--- src/rtl/cl2_pl_pkg.sv ---
// Shared pipeline types for the CL2 EXU writeback path.
// Request record, source encodings and small index helpers.
package cl2_pl_pkg;

  localparam int CL2_XLEN          = 32;
  localparam int CL2_REGFILE_WIDTH = 5;

  localparam logic WBCK_SRC_ALU = 1'b0;
  localparam logic WBCK_SRC_LSU = 1'b1;

  typedef struct packed {
    logic [CL2_REGFILE_WIDTH-1:0] idx;
    logic [CL2_XLEN-1:0]          dat;
    logic                         err;
  } wbck_req_t;

  function automatic logic wbck_is_x0(input logic [CL2_REGFILE_WIDTH-1:0] idx);
    return (idx == '0);
  endfunction

endpackage

--- src/rtl/cl2_pl_exu_wbck_arb.sv ---
// Writeback source arbiter: LSU has priority, ALU is granted after STARV_MAX
// consecutive losing cycles. Grants are combinational from valids and the counter.
module cl2_pl_exu_wbck_arb
  import cl2_pl_pkg::*;
#(
  parameter int unsigned STARV_MAX = 4
) (
  input  logic clk_i,
  input  logic rst_n_i,
  input  logic alu_vld_i,
  input  logic lsu_vld_i,
  output logic alu_gnt_o,
  output logic lsu_gnt_o,
  output logic src_o
);

  localparam int unsigned CW = (STARV_MAX > 1) ? $clog2(STARV_MAX + 1) : 1;

  logic [CW-1:0] starv_q;
  logic [CW-1:0] starv_d;
  logic          starved;

  assign starved = (starv_q == CW'(STARV_MAX));

  always_comb begin
    alu_gnt_o = alu_vld_i & (~lsu_vld_i | starved);
    lsu_gnt_o = lsu_vld_i & ~alu_gnt_o;
    src_o     = lsu_gnt_o ? WBCK_SRC_LSU : WBCK_SRC_ALU;
  end

  // Only a pending-and-losing ALU advances the count; anything else clears it.
  always_comb begin
    starv_d = '0;
    if (alu_vld_i && lsu_gnt_o) begin
      starv_d = starv_q + CW'(1);
    end
  end

  always_ff @(posedge clk_i or negedge rst_n_i) begin
    if (!rst_n_i) begin
      starv_q <= '0;
    end else begin
      starv_q <= starv_d;
    end
  end

endmodule

--- src/rtl/cl2_pl_exu_wbck.sv ---
// EXU writeback stage: arbitrates ALU/LSU results into a 1-entry write stage
// feeding the regfile. Optional operand bypass enabled by CL2_WBCK_FWD_EN.
module cl2_pl_exu_wbck
  import cl2_pl_pkg::*;
#(
  parameter int unsigned XLEN      = CL2_XLEN,
  parameter int unsigned REG_AW    = CL2_REGFILE_WIDTH,
  parameter int unsigned STARV_MAX = 4
) (
  input  logic              clk_i,
  input  logic              rst_n_i,
  input  logic              alu_vld_i,
  output logic              alu_rdy_o,
  input  logic [REG_AW-1:0] alu_idx_i,
  input  logic [XLEN-1:0]   alu_dat_i,
  input  logic              lsu_vld_i,
  output logic              lsu_rdy_o,
  input  logic [REG_AW-1:0] lsu_idx_i,
  input  logic [XLEN-1:0]   lsu_dat_i,
  input  logic              lsu_err_i,
  output logic              rd_wen_o,
  output logic [REG_AW-1:0] rd_wr_idx_o,
  output logic [XLEN-1:0]   rd_wr_dat_o,
  output logic              lsu_err_o,
  input  logic [REG_AW-1:0] rs1_idx_i,
  input  logic [REG_AW-1:0] rs2_idx_i,
  input  logic [XLEN-1:0]   rs1_dat_i,
  input  logic [XLEN-1:0]   rs2_dat_i,
  output logic [XLEN-1:0]   rs1_dat_o,
  output logic [XLEN-1:0]   rs2_dat_o
);

  logic      alu_gnt;
  logic      lsu_gnt;
  logic      src_sel;
  wbck_req_t req_alu;
  wbck_req_t req_lsu;
  wbck_req_t req_win;

  logic              wen_q, wen_d;
  logic              err_q, err_d;
  logic [REG_AW-1:0] idx_q, idx_d;
  logic [XLEN-1:0]   dat_q, dat_d;

  cl2_pl_exu_wbck_arb #(
    .STARV_MAX (STARV_MAX)
  ) u_arb (
    .clk_i     (clk_i),
    .rst_n_i   (rst_n_i),
    .alu_vld_i (alu_vld_i),
    .lsu_vld_i (lsu_vld_i),
    .alu_gnt_o (alu_gnt),
    .lsu_gnt_o (lsu_gnt),
    .src_o     (src_sel)
  );

  assign alu_rdy_o = alu_gnt;
  assign lsu_rdy_o = lsu_gnt;

  always_comb begin
    req_alu     = '0;
    req_alu.idx = CL2_REGFILE_WIDTH'(alu_idx_i);
    req_alu.dat = CL2_XLEN'(alu_dat_i);
    req_alu.err = 1'b0;
    req_lsu     = '0;
    req_lsu.idx = CL2_REGFILE_WIDTH'(lsu_idx_i);
    req_lsu.dat = CL2_XLEN'(lsu_dat_i);
    req_lsu.err = lsu_err_i;
    req_win     = (src_sel == WBCK_SRC_LSU) ? req_lsu : req_alu;
  end

  // A faulted load leaves idx/dat untouched; an x0 write is accepted but not enabled.
  always_comb begin
    wen_d = 1'b0;
    err_d = 1'b0;
    idx_d = idx_q;
    dat_d = dat_q;
    if (alu_gnt || lsu_gnt) begin
      if (req_win.err) begin
        err_d = 1'b1;
      end else begin
        idx_d = REG_AW'(req_win.idx);
        dat_d = XLEN'(req_win.dat);
        wen_d = ~wbck_is_x0(req_win.idx);
      end
    end
  end

  always_ff @(posedge clk_i or negedge rst_n_i) begin
    if (!rst_n_i) begin
      wen_q <= 1'b0;
      err_q <= 1'b0;
      idx_q <= '0;
      dat_q <= '0;
    end else begin
      wen_q <= wen_d;
      err_q <= err_d;
      idx_q <= idx_d;
      dat_q <= dat_d;
    end
  end

  assign rd_wen_o    = wen_q;
  assign lsu_err_o   = err_q;
  assign rd_wr_idx_o = idx_q;
  assign rd_wr_dat_o = dat_q;

`ifdef CL2_WBCK_FWD_EN
  // Covers the regfile write and read landing in the same cycle.
  assign rs1_dat_o = (wen_q && (idx_q == rs1_idx_i) && (rs1_idx_i != '0)) ? dat_q : rs1_dat_i;
  assign rs2_dat_o = (wen_q && (idx_q == rs2_idx_i) && (rs2_idx_i != '0)) ? dat_q : rs2_dat_i;
`else
  logic unused_fwd_idx;
  assign unused_fwd_idx = ^{rs1_idx_i, rs2_idx_i};
  assign rs1_dat_o      = rs1_dat_i;
  assign rs2_dat_o      = rs2_dat_i;
`endif

endmodule

--- config.mk ---
export PLATFORM = asap7
export DESIGN_NAME = cl2_pl_exu_wbck
export DESIGN_NICKNAME = d
export VERILOG_FILES = /design/src/rtl/cl2_pl_pkg.sv /design/src/rtl/cl2_pl_exu_wbck_arb.sv /design/src/rtl/cl2_pl_exu_wbck.sv
export SDC_FILE = /design/constraint.sdc
export NUM_CORES = 1
export LEC_CHECK = 0
export BUFFER_PORTS_ARGS = -buffer_cell BUFx2_ASAP7_75t_R
export CAP_MARGIN = 30
export CORE_MARGIN = 1
export CORE_UTILIZATION = 45
export CORNER = WC
export CTS_BUF_LIST = BUFx8_ASAP7_75t_R BUFx16f_ASAP7_75t_R
export DETAILED_ROUTE_END_ITERATION = 8
export GPL_TIMING_DRIVEN = 0
export PLACE_DENSITY_LB_ADDON = 0.3
export SLEW_MARGIN = 0
export SYNTH_ARGS = -nofsm -noshare
export SYNTH_HDL_FRONTEND = slang
export SYNTH_HIERARCHICAL = 1
export SYNTH_MINIMUM_KEEP_SIZE = 0
export SYNTH_SLANG_ARGS = --single-unit
--- constraint.sdc ---
# times in ps, capacitances in fF
create_clock -name clk_i -period 691 [get_ports clk_i]
set_input_delay 103.65 -clock clk_i [delete_from_list [all_inputs] [get_ports clk_i]]
set_output_delay 103.65 -clock clk_i [all_outputs]
set_load 2 [all_outputs]
--- asap7_excerpts/config.mk ---
# Excerpt of asap7/config.mk
# A value set with ?= is a default, which the design's own settings replace.
export DONT_USE_CELLS          = *x1p*_ASAP7* *xp*_ASAP7*
export DONT_USE_CELLS          += SDF* ICG*
export PLACE_DENSITY ?= 0.60
export MIN_ROUTING_LAYER       ?= M2
export MIN_CLK_ROUTING_LAYER   ?= M4
export MAX_ROUTING_LAYER       ?= M7
--- asap7_excerpts/tech.lef ---
# Excerpt of asap7/lef/asap7_tech_1x_201209.lef
LAYER M1
  TYPE ROUTING ;
  DIRECTION VERTICAL ;
  PITCH 0.036 ;
  WIDTH 0.018 ;
END M1
LAYER M2
  TYPE ROUTING ;
  DIRECTION HORIZONTAL ;
  WIDTH 0.018 ;
  PITCH 0.045 0.036 ;
END M2
LAYER M3
  TYPE ROUTING ;
  DIRECTION VERTICAL ;
  PITCH 0.036 ;
  WIDTH 0.018 ;
END M3
LAYER M4
  TYPE ROUTING ;
  DIRECTION HORIZONTAL ;
  PITCH 0.048 ;
  WIDTH 0.024 ;
END M4
LAYER M5
  TYPE ROUTING ;
  DIRECTION VERTICAL ;
  PITCH 0.048 ;
  WIDTH 0.024 ;
END M5
LAYER M6
  TYPE ROUTING ;
  DIRECTION HORIZONTAL ;
  PITCH 0.064 ;
  WIDTH 0.032 ;
END M6
LAYER M7
  TYPE ROUTING ;
  DIRECTION VERTICAL ;
  PITCH 0.064 ;
  WIDTH 0.032 ;
  TYPE ROUTING ;
  DIRECTION VERTICAL ;
END M7
# Excerpt of asap7/lef/asap7sc7p5t_28_R_1x_220121a.lef
SITE asap7sc7p5t
  CLASS CORE ;
  SIZE 0.054 BY 0.270 ;
END asap7sc7p5t
--- asap7_excerpts/setRC.tcl ---
# Excerpt of asap7/setRC.tcl
# kohm/um and fF/um, for estimates until the routed wires are extracted.
set_layer_rc -layer M2 -resistance 4.62311E-02 -capacitance 1.84542E-01
set_layer_rc -layer M3 -resistance 3.63251E-02 -capacitance 1.53955E-01
set_layer_rc -layer M4 -resistance 2.03083E-02 -capacitance 1.89434E-01
set_layer_rc -layer M5 -resistance 1.93005E-02 -capacitance 1.71593E-01
set_layer_rc -layer M6 -resistance 1.18619E-02 -capacitance 1.76146E-01
set_layer_rc -layer M7 -resistance 1.25311E-02 -capacitance 1.47030E-01
set_wire_rc -signal -resistance 3.23151E-02 -capacitance 1.73323E-01
set_wire_rc -clock -resistance 5.13971E-02 -capacitance 1.44549E-01
--- asap7_excerpts/cells.lib ---
/* An excerpt, not the whole library; the values are those that the flow read. It holds, for a
   selection of cell families, the type with the most instances after synthesis of run 1. Some cells
   of the worst setup path after synthesis of run 1 are included. Some of that path's arcs have
   their delay table, with only the index points near the path's slews and loads. Of an arc's
   conditions, only those that set its delay on the path are kept. Further tables are examples, with
   their first few index points only. Units and nominal conditions, the same in each file, are given
   once. Other cells, attributes and tables are omitted. */
/* asap7/lib/NLDM/asap7sc7p5t_AO_RVT_SS_nldm_211120.lib.gz */
library (asap7sc7p5t_AO_RVT_SS_nldm_211120) {
  delay_model : table_lookup;
  capacitive_load_unit (1,ff);
  leakage_power_unit : "1pW";
  time_unit : "1ps";
  voltage_unit : "1V";
  input_threshold_pct_fall : 50;
  input_threshold_pct_rise : 50;
  nom_temperature : 100;
  nom_voltage : 0.63;
  output_threshold_pct_fall : 50;
  output_threshold_pct_rise : 50;
  slew_lower_threshold_pct_fall : 10;
  slew_lower_threshold_pct_rise : 10;
  slew_upper_threshold_pct_fall : 90;
  slew_upper_threshold_pct_rise : 90;
  operating_conditions (PVT_0P63V_100C) {
    process : 1;
    temperature : 100;
    voltage : 0.63;
  }
  lu_table_template (delay_template_7x7_x1) {
    variable_1 : input_net_transition;
    variable_2 : total_output_net_capacitance;
  }
  cell (AO21x1_ASAP7_75t_R) {
    area : 0.08748;
    leakage_power () {
      value : 1595.57;
    }
    pin (Y) {
      direction : output;
      function : "(A1 * A2) + (B)";
    }
    pin (A1) {
      direction : input;
      capacitance : 0.514506;
      rise_capacitance : 0.514506;
      fall_capacitance : 0.50706;
    }
    pin (A2) {
      direction : input;
      capacitance : 0.528252;
      rise_capacitance : 0.528014;
      fall_capacitance : 0.528252;
    }
    pin (B) {
      direction : input;
      capacitance : 0.529141;
      rise_capacitance : 0.525341;
      fall_capacitance : 0.529141;
    }
  }
  cell (AOI21x1_ASAP7_75t_R) {
    area : 0.11664;
    pin (Y) {
      direction : output;
      function : "(!A1 * !B) + (!A2 * !B)";
      timing () {
        related_pin : "A2";
        timing_sense : negative_unate;
        timing_type : combinational;
        cell_fall (delay_template_7x7_x1) {
          index_1 ("20, 40");
          index_2 ("2.88, 5.76, 11.52");
          values ( \
            "24.4116, 37.0325, 62.1217", \
            "29.6529, 42.3561, 67.3066" \
          );
        }
      }
    }
    pin (A1) {
      direction : input;
      capacitance : 1.02945;
      rise_capacitance : 1.02081;
      fall_capacitance : 1.02945;
    }
    pin (A2) {
      direction : input;
      capacitance : 0.885352;
      rise_capacitance : 0.885352;
      fall_capacitance : 0.883103;
    }
    pin (B) {
      direction : input;
      capacitance : 1.06635;
      rise_capacitance : 1.06635;
      fall_capacitance : 1.06424;
    }
  }
}
/* asap7/lib/NLDM/asap7sc7p5t_INVBUF_RVT_SS_nldm_220122.lib.gz */
library (asap7sc7p5t_INVBUF_RVT_SS_nldm_211120) {
  lu_table_template (delay_template_7x7_x1) {
    variable_1 : input_net_transition;
    variable_2 : total_output_net_capacitance;
  }
  cell (BUFx2_ASAP7_75t_R) {
    area : 0.0729;
    leakage_power () {
      value : 1885.9;
    }
    pin (Y) {
      direction : output;
      function : "A";
    }
    pin (A) {
      direction : input;
      capacitance : 0.5065;
      rise_capacitance : 0.5065;
      fall_capacitance : 0.506375;
    }
  }
  cell (BUFx6f_ASAP7_75t_R) {
    area : 0.1458;
    pin (Y) {
      direction : output;
      function : "A";
      timing () {
        related_pin : "A";
        timing_sense : positive_unate;
        timing_type : combinational;
        cell_rise (delay_template_7x7_x1) {
          index_1 ("10, 20, 40");
          index_2 ("2.88, 5.76");
          values ( \
            "22.4354, 26.2877", \
            "26.0903, 29.8465", \
            "32.6793, 36.4116" \
          );
        }
      }
    }
    pin (A) {
      direction : input;
      capacitance : 1.11924;
      rise_capacitance : 1.11924;
      fall_capacitance : 1.11802;
    }
  }
  cell (INVx1_ASAP7_75t_R) {
    area : 0.04374;
    leakage_power () {
      value : 707.158;
    }
    pin (Y) {
      direction : output;
      function : "!A";
    }
    pin (A) {
      direction : input;
      capacitance : 0.578766;
      rise_capacitance : 0.578766;
      fall_capacitance : 0.578112;
    }
  }
}
/* asap7/lib/NLDM/asap7sc7p5t_OA_RVT_SS_nldm_211120.lib.gz */
library (asap7sc7p5t_OA_RVT_SS_nldm_211120) {
  lu_table_template (delay_template_7x7_x1) {
    variable_1 : input_net_transition;
    variable_2 : total_output_net_capacitance;
  }
  cell (OA21x2_ASAP7_75t_R) {
    area : 0.10206;
    leakage_power () {
      value : 2495.68;
    }
    pin (Y) {
      direction : output;
      function : "(A1 * B) + (A2 * B)";
      timing () {
        related_pin : "B";
        timing_sense : positive_unate;
        timing_type : combinational;
        when : "(A1 * !A2)";
        cell_rise (delay_template_7x7_x1) {
          index_1 ("10, 20");
          index_2 ("1.44, 2.88");
          values ( \
            "32.7354, 38.5181", \
            "35.238, 41.0318" \
          );
        }
      }
    }
    pin (A1) {
      direction : input;
      capacitance : 0.513005;
      rise_capacitance : 0.508331;
      fall_capacitance : 0.513005;
    }
    pin (A2) {
      direction : input;
      capacitance : 0.542924;
      rise_capacitance : 0.542924;
      fall_capacitance : 0.542145;
    }
    pin (B) {
      direction : input;
      capacitance : 0.531608;
      rise_capacitance : 0.531608;
      fall_capacitance : 0.525547;
    }
  }
}
/* asap7/lib/NLDM/asap7sc7p5t_SEQ_RVT_SS_nldm_220123.lib */
library (asap7sc7p5t_SEQ_RVT_SS_nldm_220123) {
  lu_table_template (delay_template_7x7) {
    variable_1 : input_net_transition;
    variable_2 : total_output_net_capacitance;
  }
  power_lut_template (passive_power_template_7x1) {
    variable_1 : input_transition_time;
  }
  cell (DFFASRHQNx1_ASAP7_75t_R) {
    area : 0.37908;
    leakage_power () {
      value : 4004.39;
    }
    pin (QN) {
      direction : output;
      function : "IQN";
      timing () {
        related_pin : "CLK";
        timing_sense : non_unate;
        timing_type : rising_edge;
        cell_fall (delay_template_7x7) {
          index_1 ("5, 10");
          index_2 ("1.44, 2.88");
          values ( \
            "89.6984, 103.894", \
            "91.5516, 105.75" \
          );
        }
      }
    }
    pin (CLK) {
      direction : input;
      capacitance : 0.433982;
      rise_capacitance : 0.433982;
      fall_capacitance : 0.433396;
      internal_power () {
        when : "(!D * !RESETN * !SETN * !QN)";
        rise_power (passive_power_template_7x1) {
          index_1 ("5, 10, 20");
          values ( \
            "0.212268, 0.210696, 0.208206" \
          );
        }
      }
    }
    pin (D) {
      direction : input;
      capacitance : 0.527811;
      rise_capacitance : 0.527811;
      fall_capacitance : 0.521693;
    }
    pin (RESETN) {
      direction : input;
      capacitance : 0.704025;
      rise_capacitance : 0.704025;
      fall_capacitance : 0.701066;
    }
    pin (SETN) {
      direction : input;
      capacitance : 1.02641;
      rise_capacitance : 1.02641;
      fall_capacitance : 1.0259;
    }
    ff (IQN,IQNN) {
      clear : "!SETN";
      clocked_on : "CLK";
      next_state : "!D";
      preset : "!RESETN";
    }
  }
}
/* asap7/lib/NLDM/asap7sc7p5t_SIMPLE_RVT_SS_nldm_211120.lib.gz */
library (asap7sc7p5t_SIMPLE_RVT_SS_nldm_211120) {
  lu_table_template (delay_template_7x7_x1) {
    variable_1 : input_net_transition;
    variable_2 : total_output_net_capacitance;
  }
  cell (AND3x1_ASAP7_75t_R) {
    area : 0.08748;
    pin (Y) {
      direction : output;
      function : "(A * B * C)";
      timing () {
        related_pin : "A";
        timing_sense : positive_unate;
        timing_type : combinational;
        cell_rise (delay_template_7x7_x1) {
          index_1 ("20, 40, 80");
          index_2 ("0.72, 1.44");
          values ( \
            "36.3848, 42.2546", \
            "42.2451, 48.0964", \
            "51.2541, 57.2655" \
          );
        }
      }
    }
    pin (A) {
      direction : input;
      capacitance : 0.548668;
      rise_capacitance : 0.547046;
      fall_capacitance : 0.548668;
    }
    pin (B) {
      direction : input;
      capacitance : 0.511133;
      rise_capacitance : 0.511133;
      fall_capacitance : 0.501984;
    }
    pin (C) {
      direction : input;
      capacitance : 0.510343;
      rise_capacitance : 0.510343;
      fall_capacitance : 0.499426;
    }
  }
}
# ---- Word-level counts from Yosys, hierarchy flattened
# Cells that the tools add are included.
dict set report word_totals {
  register_bits 42
  input_bits 153
  out_inout_bits 105
  wordCells 25
}
dict set report op_classes {
  n_addsub 1
  n_eq_ne 1
  mux 7
  bitwise 7
  reduce_logical 4
}
# cell n
set ops {}
lappend ops {{$mux 38} 1}
lappend ops {{$logic_not 5->1} 1}
lappend ops {{$mux 1} 5}
lappend ops {{$not 1->1} 4}
lappend ops {{$add 3x1->3 const B} 1}
lappend ops {{$eq 3x3->1 const B} 1}
lappend ops {{$mux 3} 1}
lappend ops {{$and 1x1->1} 2}
lappend ops {{$reduce_and 2->1} 1}
lappend ops {{$logic_and 1x1->1} 1}
lappend ops {{$logic_or 1x1->1} 1}
lappend ops {{$or 1x1->1} 1}

# ---- Depth between registers and ports, before layout
# Gate-level depths: netlist of run 1.
dict set report logic_depth {
  ltp_word 11
  ltp_mapped 9
  ltp_nobuf 6
}

# ---- By module
# The synthesis of run 1 kept the hierarchy.
# module instances cells_per_inst area_per_inst_um2 seq_area_each_um2
set modules_own_cells {}
lappend modules_own_cells {cl2_pl_exu_wbck 1 320 37.675 14.784}
lappend modules_own_cells {cl2_pl_exu_wbck_arb 1 20 2.683 1.137}

# ---- Least setup slack after synthesis of run 1
# No wires, ideal clock.
dict set report synth_timing {
  kind {reg2reg}
  start {register u_arb.starv_q[2]}
  end {register dat_q[10] (netlist: rd_wr_dat_o[10])}
  setup_time_ps 34.1
  arrival_time_ps 397.7
  required_time_ps 656.9
  slack_ps 259.2
  path_stages_with_launch 10
  path_buffers 3
  synth_period_minus_slack_ps 431.8
  path_cell_list {DFFASRHQNx1 INVx1 AND3x1 AOI21x1 BUFx2 NAND2x2 BUFx4f BUFx6f AO21x1 OA21x2}
}
dict set report synth_via {
  elab_chain_len 9
  word_cells_on_any_way 10
  classes_between {eq/ne: 1; mux: 2; bitwise: 5; reduce/logical: 2}
}
# element line_no
set synth_lines {}
lappend synth_lines {{from (decl)} cl2_pl_exu_wbck_arb.sv:19} ;# logic [CW-1:0] starv_q;
lappend synth_lines {{from (signal assigned)} cl2_pl_exu_wbck_arb.sv:43} ;# starv_q <= starv_d;
lappend synth_lines {{$eq 3x3->1 *} cl2_pl_exu_wbck_arb.sv:23} ;# assign starved = (starv_q == CW'(STARV_MAX));
lappend synth_lines {{$or 1x1->1 *} cl2_pl_exu_wbck_arb.sv:26} ;# alu_gnt_o = alu_vld_i & (~lsu_vld_i | starved);
lappend synth_lines {{$and 1x1->1 *} cl2_pl_exu_wbck_arb.sv:26}
lappend synth_lines {{$not 1->1 *} cl2_pl_exu_wbck_arb.sv:27} ;# lsu_gnt_o = lsu_vld_i & ~alu_gnt_o;
lappend synth_lines {{$and 1x1->1 *} cl2_pl_exu_wbck_arb.sv:27}
lappend synth_lines {{net lsu_rdy_o} cl2_pl_exu_wbck.sv:17} ;# output logic lsu_rdy_o,
lappend synth_lines {{$mux 1 *} cl2_pl_exu_wbck_arb.sv:28} ;# src_o = lsu_gnt_o ? WBCK_SRC_LSU : WBCK_SRC_ALU;
lappend synth_lines {{net src_sel} cl2_pl_exu_wbck.sv:35} ;# logic src_sel;
lappend synth_lines {{$mux 38 *} cl2_pl_exu_wbck.sv:69} ;# req_win = (src_sel == WBCK_SRC_LSU) ? req_lsu : req_alu;
lappend synth_lines {{$not 1->1 (no line)} n/a}
lappend synth_lines {{$reduce_and 2->1 (no line)} n/a}
lappend synth_lines {{to (signal assigned)} cl2_pl_exu_wbck.sv:99} ;# dat_q <= dat_d;
lappend synth_lines {{to (decl)} cl2_pl_exu_wbck.sv:43} ;# logic [XLEN-1:0] dat_q, dat_d;
# The timed path passes the listed nets; every way through them passes the cells marked *.
# A chain may end at the register's enable or synchronous reset.

# ---- Final worst setup path of run 1
dict set report layout_timing {
  start {register u_arb.starv_q[2]}
  end {register dat_q[8] (netlist: rd_wr_dat_o[8])}
}
dict set report layout_via {
  elab_chain_len 9
  word_cells_on_any_way 10
  classes_between {eq/ne: 1; mux: 2; bitwise: 5; reduce/logical: 2}
}
# element line_no
set layout_lines {}
lappend layout_lines {{$eq 3x3->1 *} cl2_pl_exu_wbck_arb.sv:23}
lappend layout_lines {{$or 1x1->1 *} cl2_pl_exu_wbck_arb.sv:26}
lappend layout_lines {{$and 1x1->1 *} cl2_pl_exu_wbck_arb.sv:26}
lappend layout_lines {{$not 1->1 *} cl2_pl_exu_wbck_arb.sv:27}
lappend layout_lines {{$and 1x1->1 *} cl2_pl_exu_wbck_arb.sv:27}
lappend layout_lines {{$mux 1 *} cl2_pl_exu_wbck_arb.sv:28}
lappend layout_lines {{net src_sel} cl2_pl_exu_wbck.sv:35}
lappend layout_lines {{$mux 38 *} cl2_pl_exu_wbck.sv:69}
lappend layout_lines {{$not 1->1 (no line)} n/a}
lappend layout_lines {{$reduce_and 2->1 (no line)} n/a}
# Marks and branches as above.

# ---- Use of the excerpt's cells after synthesis of run 1
# lib_cell n total_area_um2
set synth_cell_usage {}
lappend synth_cell_usage {AO21x1 74 6.474}
lappend synth_cell_usage {BUFx2 72 5.249}
lappend synth_cell_usage {INVx1 43 1.881}
lappend synth_cell_usage {DFFASRHQNx1 42 15.921}
lappend synth_cell_usage {OA21x2 39 3.980}
lappend synth_cell_usage {BUFx6f 5 0.729}
lappend synth_cell_usage {AND3x1 3 0.262}
lappend synth_cell_usage {AOI21x1 1 0.117}
lappend synth_cell_usage {{other types (13)} 61 5.745}
lappend synth_cell_usage {total 340 40.357}

# ---- Cell delays on the worst setup path before layout of run 1
# No wires, ideal clock.
dict set report synth_path_start {
  kind {reg2reg}
  launch_clock_arrival_ps 0.0
}
# lib_cell arc edges input_slew_ps load_fF cell_delay_ps t_out_ps
set synth_arcs {}
lappend synth_arcs {DFFASRHQNx1 CLK->QN rise->fall 0.0 1.58 89.3 89.3}
lappend synth_arcs {INVx1 A->Y fall->rise 46.4 1.09 24.9 114.2}
lappend synth_arcs {AND3x1 A->Y rise->rise 29.2 1.43 44.8 159.0}
lappend synth_arcs {AOI21x1 A2->Y rise->fall 30.6 2.99 27.7 186.7}
lappend synth_arcs {BUFx2 A->Y fall->fall 37.3 4.90 49.2 235.9}
lappend synth_arcs {NAND2x2 A->Y fall->rise 31.6 3.37 30.9 266.8}
lappend synth_arcs {BUFx4f A->Y rise->rise 37.6 6.31 40.8 307.6}
lappend synth_arcs {BUFx6f A->Y rise->rise 28.7 5.28 32.1 339.7}
lappend synth_arcs {AO21x1 A2->Y rise->rise 19.1 0.53 27.6 367.3}
lappend synth_arcs {OA21x2 B->Y rise->rise 15.5 0.53 30.4 397.7}
dict set report synth_path_end {
  arrival_time_ps 397.7
  required_time_ps 656.9
  slack_ps 259.2
}

==> results of run 1 <==
==> registers in the layout (all words and copies together), names as in the netlist <==
signal / cells
rd_wr_dat_o: 32
rd_wr_idx_o: 5
u_arb/starv_q: 3
rd_wen_o: 1
lsu_err_o: 1
==> where the power goes <==
part | switching [µW] | leakage, µW | internal, µW | total (µW)
Combinational | 31.1 | 0.486 | 37.5 | 69.0
Clock | 18.2 | 0.0179 | 19.9 | 38.1
Sequential | 2.22 | 0.106 | 57.3 | 59.6
==> routing by layer <==
| metal | wire, µm | part of all wire (%) | vias to the layer above |
|---|---|---|---|
| M1 | - | - | 1430 |
| M2 | 362 | 32 | 1848 |
| M3 | 490 | 44 | 340 |
| M4 | 129 | 12 | 147 |
| M5 | 134 | 12 | 0 |
| M6 | 0 | 0 | 0 |
| M7 | 0 | 0 | - |
==> final cells by class <==
cell class | instances | area (µm²)
timing repair buffer | 183 | 13.3
tie | 42 | 1.84
multi-input combinational | 166 | 15.6
inverter | 44 | 1.94
clock buffer | 5 | 0.875
clock inverter | 2 | 0.117
sequential | 42 | 15.9
fill | 522 | 27.8
tap | 68 | 1.98
buffer | 86 | 6.85
==> cell usage in the layout (no fill, tap or decap) <==
master | netlist | routed
AND3x1 | 3 | 3
AND2x4 | 2 | 2
AO21x1 | 74 | 74
AND2x2 | 37 | 37
AND4x1 | 1 | 1
XOR2x1 | 1 | 1
NAND2x2 | 2 | 2
OA211x2 | 2 | 2
INVx2 | 1 | 3
OR2x2 | 2 | 2
BUFx4f | 3 | 3
BUFx3 | 6 | 6
OR4x1 | 1 | 1
BUFx2 | 72 | 255
TIEHIx1 | 2 | 42
OR5x1 | 1 | 1
OA21x2 | 39 | 39
INVx1 | 43 | 43
BUFx6f | 5 | 5
DFFASRHQNx1 | 42 | 42
BUFx8 | 0 | 5
AOI21x1 | 1 | 1
==> per-stage QoR <==
| step | setup slack, ps | power, µW | cells |
|---|---|---|---|
| 3_5_place_dp | 238 | 130 | 631 |
| 6_report | 229 | 167 | 638 |
| 4_1_cts | 230 | 168 | 638 |
| 5_1_grt | 212 | 172 | 638 |
| 2_1_floorplan | 259 | 105 | 380 |
| 3_3_place_gp | 244 | 129 | 631 |
==> worst register-to-register path, stage by stage, from the launching register on <==
cell,delay [ps]
DFFASRHQNx1,103
INVx1,28
AND3x1,48
AOI21x1,25
BUFx2,49
NAND2x2,35
BUFx4f,44
BUFx6f,37
AO21x1,33
OA21x2,32
==> worst max path at each step <==
| stage | from | endpoint | slack [ps] | cells after the start |
|---|---|---|---|---|
| after global routing | u_arb/starv_q[2] | rd_wr_dat_o[8] | 212 | 9 |
| after floorplan | u_arb/starv_q[2] | rd_wr_dat_o[10] | 259 | 9 |
| after global placement | u_arb/starv_q[2] | rd_wr_dat_o[11] | 244 | 9 |
| after CTS | u_arb/starv_q[2] | rd_wr_dat_o[9] | 230 | 9 |
| after detailed placement | u_arb/starv_q[2] | rd_wr_dat_o[9] | 238 | 9 |
| final | u_arb/starv_q[2] | rd_wr_dat_o[8] | 229 | 9 |
==> kinds of logic after synthesis <==
family	synth area share (%)
other	0.217
flip-flops	39.5
XOR/XNOR	0.434
AND/OR/NAND/NOR	11.3
AO/OA/AOI/OAI	26.8
buffers and inverters	21.8
==> Yosys cell counts <==
cell type / n / share of area, %
AND2x2: 37 / 8.0
AND2x4: 2 / 0.72
AND3x1: 3 / 0.65
AND4x1: 1 / 0.25
AO21x1: 74 / 16
AOI21x1: 1 / 0.29
BUFx2: 72 / 13
BUFx3: 6 / 1.3
BUFx4f: 3 / 0.87
BUFx6f: 5 / 1.8
DFFASRHQNx1: 42 / 39
INVx1: 43 / 4.7
INVx2: 1 / 0.14
NAND2x2: 2 / 0.72
OA211x2: 2 / 0.58
OA21x2: 39 / 9.9
OR2x2: 2 / 0.43
OR4x1: 1 / 0.25
OR5x1: 1 / 0.29
TIEHIx1: 2 / 0.22
XOR2x1: 1 / 0.43
==> run metrics, run 1 <==
final count of pins violating max slew=0; slowest stage cell on the critical path=DFFASRHQNx1; fin crit share=approximately two thirds; Max Cap Viol=0; Detailed Routing Iterations Pass 1=3; Synth cell types=21; FF-to-FF End=rd_wr_dat_o[8]; gr ovfl total=0; Post-DP HPWL=~930 µm; io pins=around 260; diode count=0; slowest cell delay on critical path=103 ps; Tmin final=between 400 and 500 ps; via count=between 3,000 and 4,000; routability congestion estimate=roughly 0.55; Worst-Margin Slew=around 280 ps; setup violators final=0; clock-pin slew on the worst setup and hold paths=~24 ps; GRT Overall Usage=approximately 10%; Initial Utilization=46.8%; Crit Path Max Fanout=10; pin count of the biggest net entering global routing=43; fin nets=about 720; Crit path buffers/inverters=4; Required @ worst endpoint=729 ps; final hold vios=0; #FFs+latches synth=42; post-route setup TNS=0 ps; GRT busiest layer=M2; post-CTS setup buffers=0; clock skew=3.31 ps; Critical R2R Launch=u_arb/starv_q[2]; CTS Hold Bufs=0; row count=34; clk root buf=BUFx8; post-layout util=roughly two thirds; power density over the cells=roughly 2900 nW/µm²; critical path type=reg2reg; Chip Width=11.5 µm; DR iter-0 viols=between 50 and 60; delay-heaviest family, CP=buffers and inverters; first-pass GRT wire length=about 1700 µm; TritonCTS Buffers=5; status=complete, no violations; hold path depth=2; Worst Hold Path EP=lsu_err_o; min-delay src=lsu_err_i; Max VDD drop=1.09 mV; cts repair resizes=0; mapped cell area=a little over 40 µm²; ANT nets after route=0; Buffers on Ports=183; Crit. End Element=flop; final wirelength=approximately 1100 µm; height of the die=between 10 and 15 µm; crit path cell chain=INVx1 -> AND3x1 -> AOI21x1 -> BUFx2 -> NAND2x2 -> BUFx4f -> BUFx6f -> AO21x1 -> OA21x2; H-tree Lvls=2; vias in the first global route=approximately 3,800; routed length per instance=about 1.8 µm; M2 usage=19.3%; Max Root-Sink Buffers=2; Reg2Reg Depth=9; M3 Usage GRT=between 10% and 20%; sequential fraction of the synthesis area=roughly two fifths; CTS tree=done; Yosys warnings=33; CP Data Arrival Time=around 500 ps; DR vias/cell=around 5.9; reg2reg setup slack=between 200 and 250 ps; Post-Synthesis Cells=340; share of layout cells above drive strength 1=a little over three fifths; Rel. slew slack=11.6%; Achievable Freq=2160 MHz; Core Region=around 86 µm²; synthesis-to-finish area growth=44.8%; Residual DRC=0; Final Cell Area=58.4 µm²; LEAKAGE=about 0.61 µW; worst-skew pair later-pin latency=just under 70 ps; hold slack=~65 ps; area post-placement=between 50 and 60 µm²; M4 GRT Util=~4.4%; unrepaired setup endpoints after global routing=false; Min-Delay Path Class=in2reg; Syn Area/Cell=about 0.12 µm²; die area=132 µm²; CP Launch Type=flop; CTS sink count=42
(Power assumes the default switching activity.)
==> run 2, diff against run 1 <==
--- a/config.mk
+++ b/config.mk
@@ -8,7 +8,7 @@
 export BUFFER_PORTS_ARGS = -buffer_cell BUFx2_ASAP7_75t_R
 export CAP_MARGIN = 30
 export CORE_MARGIN = 1
-export CORE_UTILIZATION = 45
+export CORE_UTILIZATION = 38
 export CORNER = WC
 export CTS_BUF_LIST = BUFx8_ASAP7_75t_R BUFx16f_ASAP7_75t_R
 export DETAILED_ROUTE_END_ITERATION = 8
==> constraint.sdc (replaced) <==
# times in ps, capacitances in fF
create_clock -name clk_i -period 372 [get_ports clk_i]
set_input_delay 55.8 -clock clk_i [delete_from_list [all_inputs] [get_ports clk_i]]
set_output_delay 55.8 -clock clk_i [all_outputs]
set_load 2 [all_outputs]
==> run metrics, run 2 (synthesized netlist as in run 1, its figures left out) <==
status=complete, but fails checks; failing checks=negative setup slack; most common cell after layout, fill and taps aside=BUFx2; LEAKAGE=around 0.67 µW; hold slack=around 19 ps; row count=37; Required @ worst endpoint=411 ps; clk root buf=BUFx8; Crit Path Max Fanout=10; Achievable Freq=2390 MHz; Max VDD drop=2.10 mV; Setup WS post-layout=-45.6 ps; start point of the critical path=u_arb/starv_q[2]; Detailed Routing Iterations Pass 1=4; area post-placement=slightly below 60 µm²; Reg area=15.9 µm²; gr ovfl total=0; final wirelength=1150 µm; fin crit share=112%; Fillers=around 600; multi-input gate area in the final layout=15.6 µm²; CTS Hold Bufs=0; io pins=around 260; Critical R2R Launch=u_arb/starv_q[2]; worst-skew pair later-pin latency=a little under 70 ps; highest-count cells in the layout ignoring fill and taps=BUFx2, AO21x1, INVx1; die area=151 µm²; height of the die=between 10 and 15 µm; DR vias/cell=5.67; TritonCTS Buffers=5; Max Cap Viol=0; crit path cell chain=INVx1 -> AND3x2 -> AOI21x1 -> BUFx3 -> NAND2x2 -> BUFx6f -> BUFx12f -> AO21x1 -> OA21x2; critical path type=reg2reg; via count=~3,700; vias in the first global route=slightly below 4,000; Crit. End Element=flop; Final Cell Area=61.4 µm²; routability congestion estimate=around 0.53; Max Root-Sink Buffers=2; Buffers on Ports=about 180; CP Launch Type=flop; pin count of the biggest net entering global routing=43; unrepaired setup endpoints after global routing=true; final hold vios=0; CP Data Arrival Time=456 ps; first-pass GRT wire length=approximately 1800 µm; max reg flops=32; fin nets=737; Core Region=102 µm²; power density over the cells=about 5100 nW/µm²; diode count=0; ANT nets after route=0; GRT Overall Usage=under 10%; CTS sink count=between 40 and 50; setup violators final=40; post-layout util=between 50% and 60%; slowest cell delay on critical path=around 100 ps; routed length per instance=around 1.8 µm; slowest stage cell on the critical path=DFFASRHQNx1; Post-DP HPWL=between 900 and 1000 µm; DR iter-0 viols=48; clock-pin slew on the worst setup and hold paths=roughly 23 ps; Min-Delay Path Class=in2reg; clock skew=approximately 3.3 ps; Initial Utilization=39.4%; Tmin final=~420 ps; Rel. slew slack=under 10%; Worst-Margin Slew=just under 300 ps; final count of pins violating max slew=0; Chip Width=around 12 µm; CTS tree=done; Residual DRC=0; min-delay src=lsu_err_i; synthesis-to-finish area growth=52.1%; H-tree Lvls=2; share of layout cells above drive strength 1=64.0%
==> run 2: cell types whose count changed in the layout (fill, tap and decap cells not counted) <==
cell     previous run  this run
AND3x1              3         2
AND3x2              0         1
BUFx12f             0         8
BUFx2             255       256
BUFx3               6         8
BUFx6f              5         8
INVx1              43        45
INVx2               3         1
==> run 2: area by class of cell <==
cell class | instances | area share [%]
clock buffers | 5 | 1.43
multi-input cells | 166 | 25.4
plain buffers | 85 | 13.2
clock inverters | 2 | 0.143
inverters | 44 | 3.16
tie cells | 42 | 2.99
repair buffers | 198 | 24.2
flip-flops and latches | 42 | 25.9
well taps | 74 | 3.52
==> run 2: metal layers <==
layer  vias to the layer above  GRT usage, %  wire length, µm
M1                        1458             -                -
M4                         119          5.77              165
M6                           0             0                0
M3                         313          17.4              495
M7                           -             0                0
M5                           0          4.07              100
M2                        1838          17.4              392
==> run 2: worst max-delay path, delay by kind of cell (launching register included) <==
family | cells | cell delay [ps]
buffers and inverters | 4 | 133
and+or+nand+nor | 2 | 74
AOI/OAI and AO/OA | 3 | 80
DFF | 1 | 97
==> run 2: metrics by stage <==
step,TNS (ps),total power (µW),worst slack [ps],instances
finish,-1621,315,-45.6,658
global route,-2197,327,-61.3,658
CTS,-1681,318,-48.3,657
detailed placement,-2099,243,-63.8,637
global placement,-1890,242,-57.1,637
floorplan,-1396,197,-44.7,380
==> run 2: final timing paths <==
| kind | to | slack (ps) | cells past startpoint |
|---|---|---|---|
| max in group asynchronous | lsu_err_o | 265 | 1 |
| min reg2reg | rd_wr_dat_o[14] | 120 | 3 |
| min in group asynchronous | rd_wr_dat_o[2] | 47 | 1 |
| max | rd_wr_dat_o[23] | -46 | 9 |
| min | lsu_err_o | 19 | 2 |
| max reg2reg | rd_wr_dat_o[23] | -46 | 9 |
==> run 2: power breakdown <==
part	total [µW]	leakage, µW	internal [µW]	switching, µW
Sequential	111	0.106	106	3.95
Combinational	135	0.548	75.4	59.3
Clock	68.8	0.0172	36.6	32.2
==> run 2: what timing repair did <==
item	in CTS	in global routing
setup buffers	12	2
pin swaps	4	2
gates cloned	1	0
setup endpoints to repair	40	41
resized for setup	24	1
endpoints found under the hold margin	0	0
==> run 3, diff against run 2 <==
--- a/config.mk
+++ b/config.mk
@@ -13,6 +13,7 @@
 export CTS_BUF_LIST = BUFx8_ASAP7_75t_R BUFx16f_ASAP7_75t_R
 export DETAILED_ROUTE_END_ITERATION = 8
 export GPL_TIMING_DRIVEN = 0
+export MAX_ROUTING_LAYER = M5
 export PLACE_DENSITY_LB_ADDON = 0.3
 export SLEW_MARGIN = 0
 export SYNTH_ARGS = -nofsm -noshare
==> run metrics, run 3 (synthesized netlist as in run 1, its figures left out) <==
M3 Usage GRT=between 10% and 20%; max reg flops=32; DR vias/cell=5.66; sequential power share=a little over a third; status=complete, but fails checks; FF-to-FF End=rd_wr_dat_o[20]; Residual DRC=0; synthesis-to-finish area growth=52.1%; TritonCTS Buffers=5; Required @ worst endpoint=410 ps; share of layout cells above drive strength 1=between 60% and 70%; final hold vios=0; Crit Path Max Fanout=10; pin count of the biggest net entering global routing=43; M4 GRT Util=around 4.7%; fin crit share=112%; final count of pins violating max slew=0; min-delay src=lsu_err_i; Achievable Freq=roughly 2400 MHz; Chip Width=between 10 and 15 µm; Worst-Margin Slew=between 200 and 300 ps; routability congestion estimate=approximately 0.58; worst-skew pair later-pin latency=slightly below 70 ps; clock power share=21.9%; LEAKAGE=0.671 µW; Max Root-Sink Buffers=2; critical path type=reg2reg; Psw=between 90 and 100 µW; CTS tree=done; Reg2Reg Depth=9; die area=approximately 150 µm²; clock-pin slew on the worst setup and hold paths=roughly 23 ps; Critical R2R Launch=u_arb/starv_q[2]; internal power=~220 µW; Post-DP HPWL=between 900 and 1000 µm; routed length per instance=approximately 1.8 µm; Min-Delay Path Class=in2reg; Max VDD drop=roughly 2.1 mV; fin nets=~740; CP Data Arrival Time=approximately 460 ps; GRT busiest layer=M2; failing checks=negative setup slack; first-pass GRT wire length=1780 µm; clk root buf=BUFx8; gr ovfl total=0; row count=37; Setup WS post-layout=-46.0 ps; start point of the critical path=u_arb/starv_q[2]; final wirelength=about 1200 µm; power density over the cells=~5100 nW/µm²; H-tree Lvls=2; M2 usage=a little under a fifth; Worst Hold Path EP=lsu_err_o; via count=approximately 3,700; ANT nets after route=0; reg2reg setup slack=-46 ps; hold slack=between 15 and 20 ps; post-layout util=between 50% and 60%; setup violators final=40; CTS sink count=42; height of the die=around 12 µm; Initial Utilization=approximately two fifths; unrepaired setup endpoints after global routing=true; most common cell after layout, fill and taps aside=BUFx2; GRT Overall Usage=between 10% and 20%; vias in the first global route=slightly below 4,000; hold path depth=2; highest-count cells in the layout ignoring fill and taps=BUFx2, AO21x1, INVx1; clock skew=about 3.6 ps; io pins=between 200 and 300; DR iter-0 viols=53; Detailed Routing Iterations Pass 1=4; logic gate share of total power=between 40% and 50%; placed cells=around 640; non-filler instance count after layout=658; Max Cap Viol=0; CP Launch Type=flop; diode count=0; Tmin final=between 400 and 500 ps; Buffers on Ports=between 150 and 200; Rel. slew slack=10.9%; Crit. End Element=flop; Core Region=between 100 and 150 µm²; Switching Share=roughly 30%
==> run 3: power groups by stage <==
stage,sequential (µW),clock [µW],combinational (µW)
floorplan,112,0,85.0
global placement,112,0,130
detailed placement,113,0,131
CTS,111,69.9,137
global route,111,73.5,142
finish,110,69.0,135
==> run 3: cell type report <==
type	count	area, µm²
tap	74	2.16
tie	42	1.84
timing repair buffer	198	14.9
clock inverter	2	0.0875
inverter	44	1.94
fill	595	41.1
multi-input combinational	166	15.6
buffer	85	8.11
sequential	42	15.9
clock buffer	5	0.875
==> run 3: layer usage <==
layer,up-vias,wire [µm]
M1,1458,-
M2,1831,417
M3,311,486
M4,123,143
M5,0,107
M6,0,0
M7,-,0
==> run 3: worst max-delay path, stage by stage, from the launching register on <==
cell	delay, ps
DFFASRHQNx1	97
INVx1	27
AND3x2	49
AOI21x1	21
BUFx3	41
NAND2x2	26
BUFx6f	36
BUFx12f	29
AO21x1	28
OA21x2	31
==> run 3: how the worst max path moves through the flow <==
stage	to	slack, ps
2_1_floorplan	rd_wr_dat_o[10]	-45
3_3_place_gp	rd_wr_dat_o[19]	-57
3_5_place_dp	rd_wr_dat_o[12]	-64
4_1_cts	rd_wen_o	-48
5_1_grt	rd_wr_dat_o[23]	-61
6_report	rd_wr_dat_o[20]	-46
==> run 3: per-stage QoR <==
step           cell area, µm²  setup slack (ps)  TNS [ps]  total power [µW]
2_1_floorplan            42.6             -44.7     -1396               197
6_report                 61.4             -46.0     -1627               315
4_1_cts                  61.4             -48.3     -1684               318
3_5_place_dp             58.1             -63.9     -2102               243
5_1_grt                  61.4             -61.2     -2187               327
3_3_place_gp             58.1             -57.2     -1892               242
==> run 3: timing repair <==
| item | 4_1_cts | 5_1_grt |
|---|---|---|
| endpoints found under the setup margin | 40 | 41 |
| hold endpoints to repair | 0 | 0 |
| setup buffers | 12 | 2 |
| pin swaps | 4 | 3 |
| gates cloned | 1 | 0 |
| gates resized for setup | 24 | 1 |
| hold buffers | 0 | 0 |
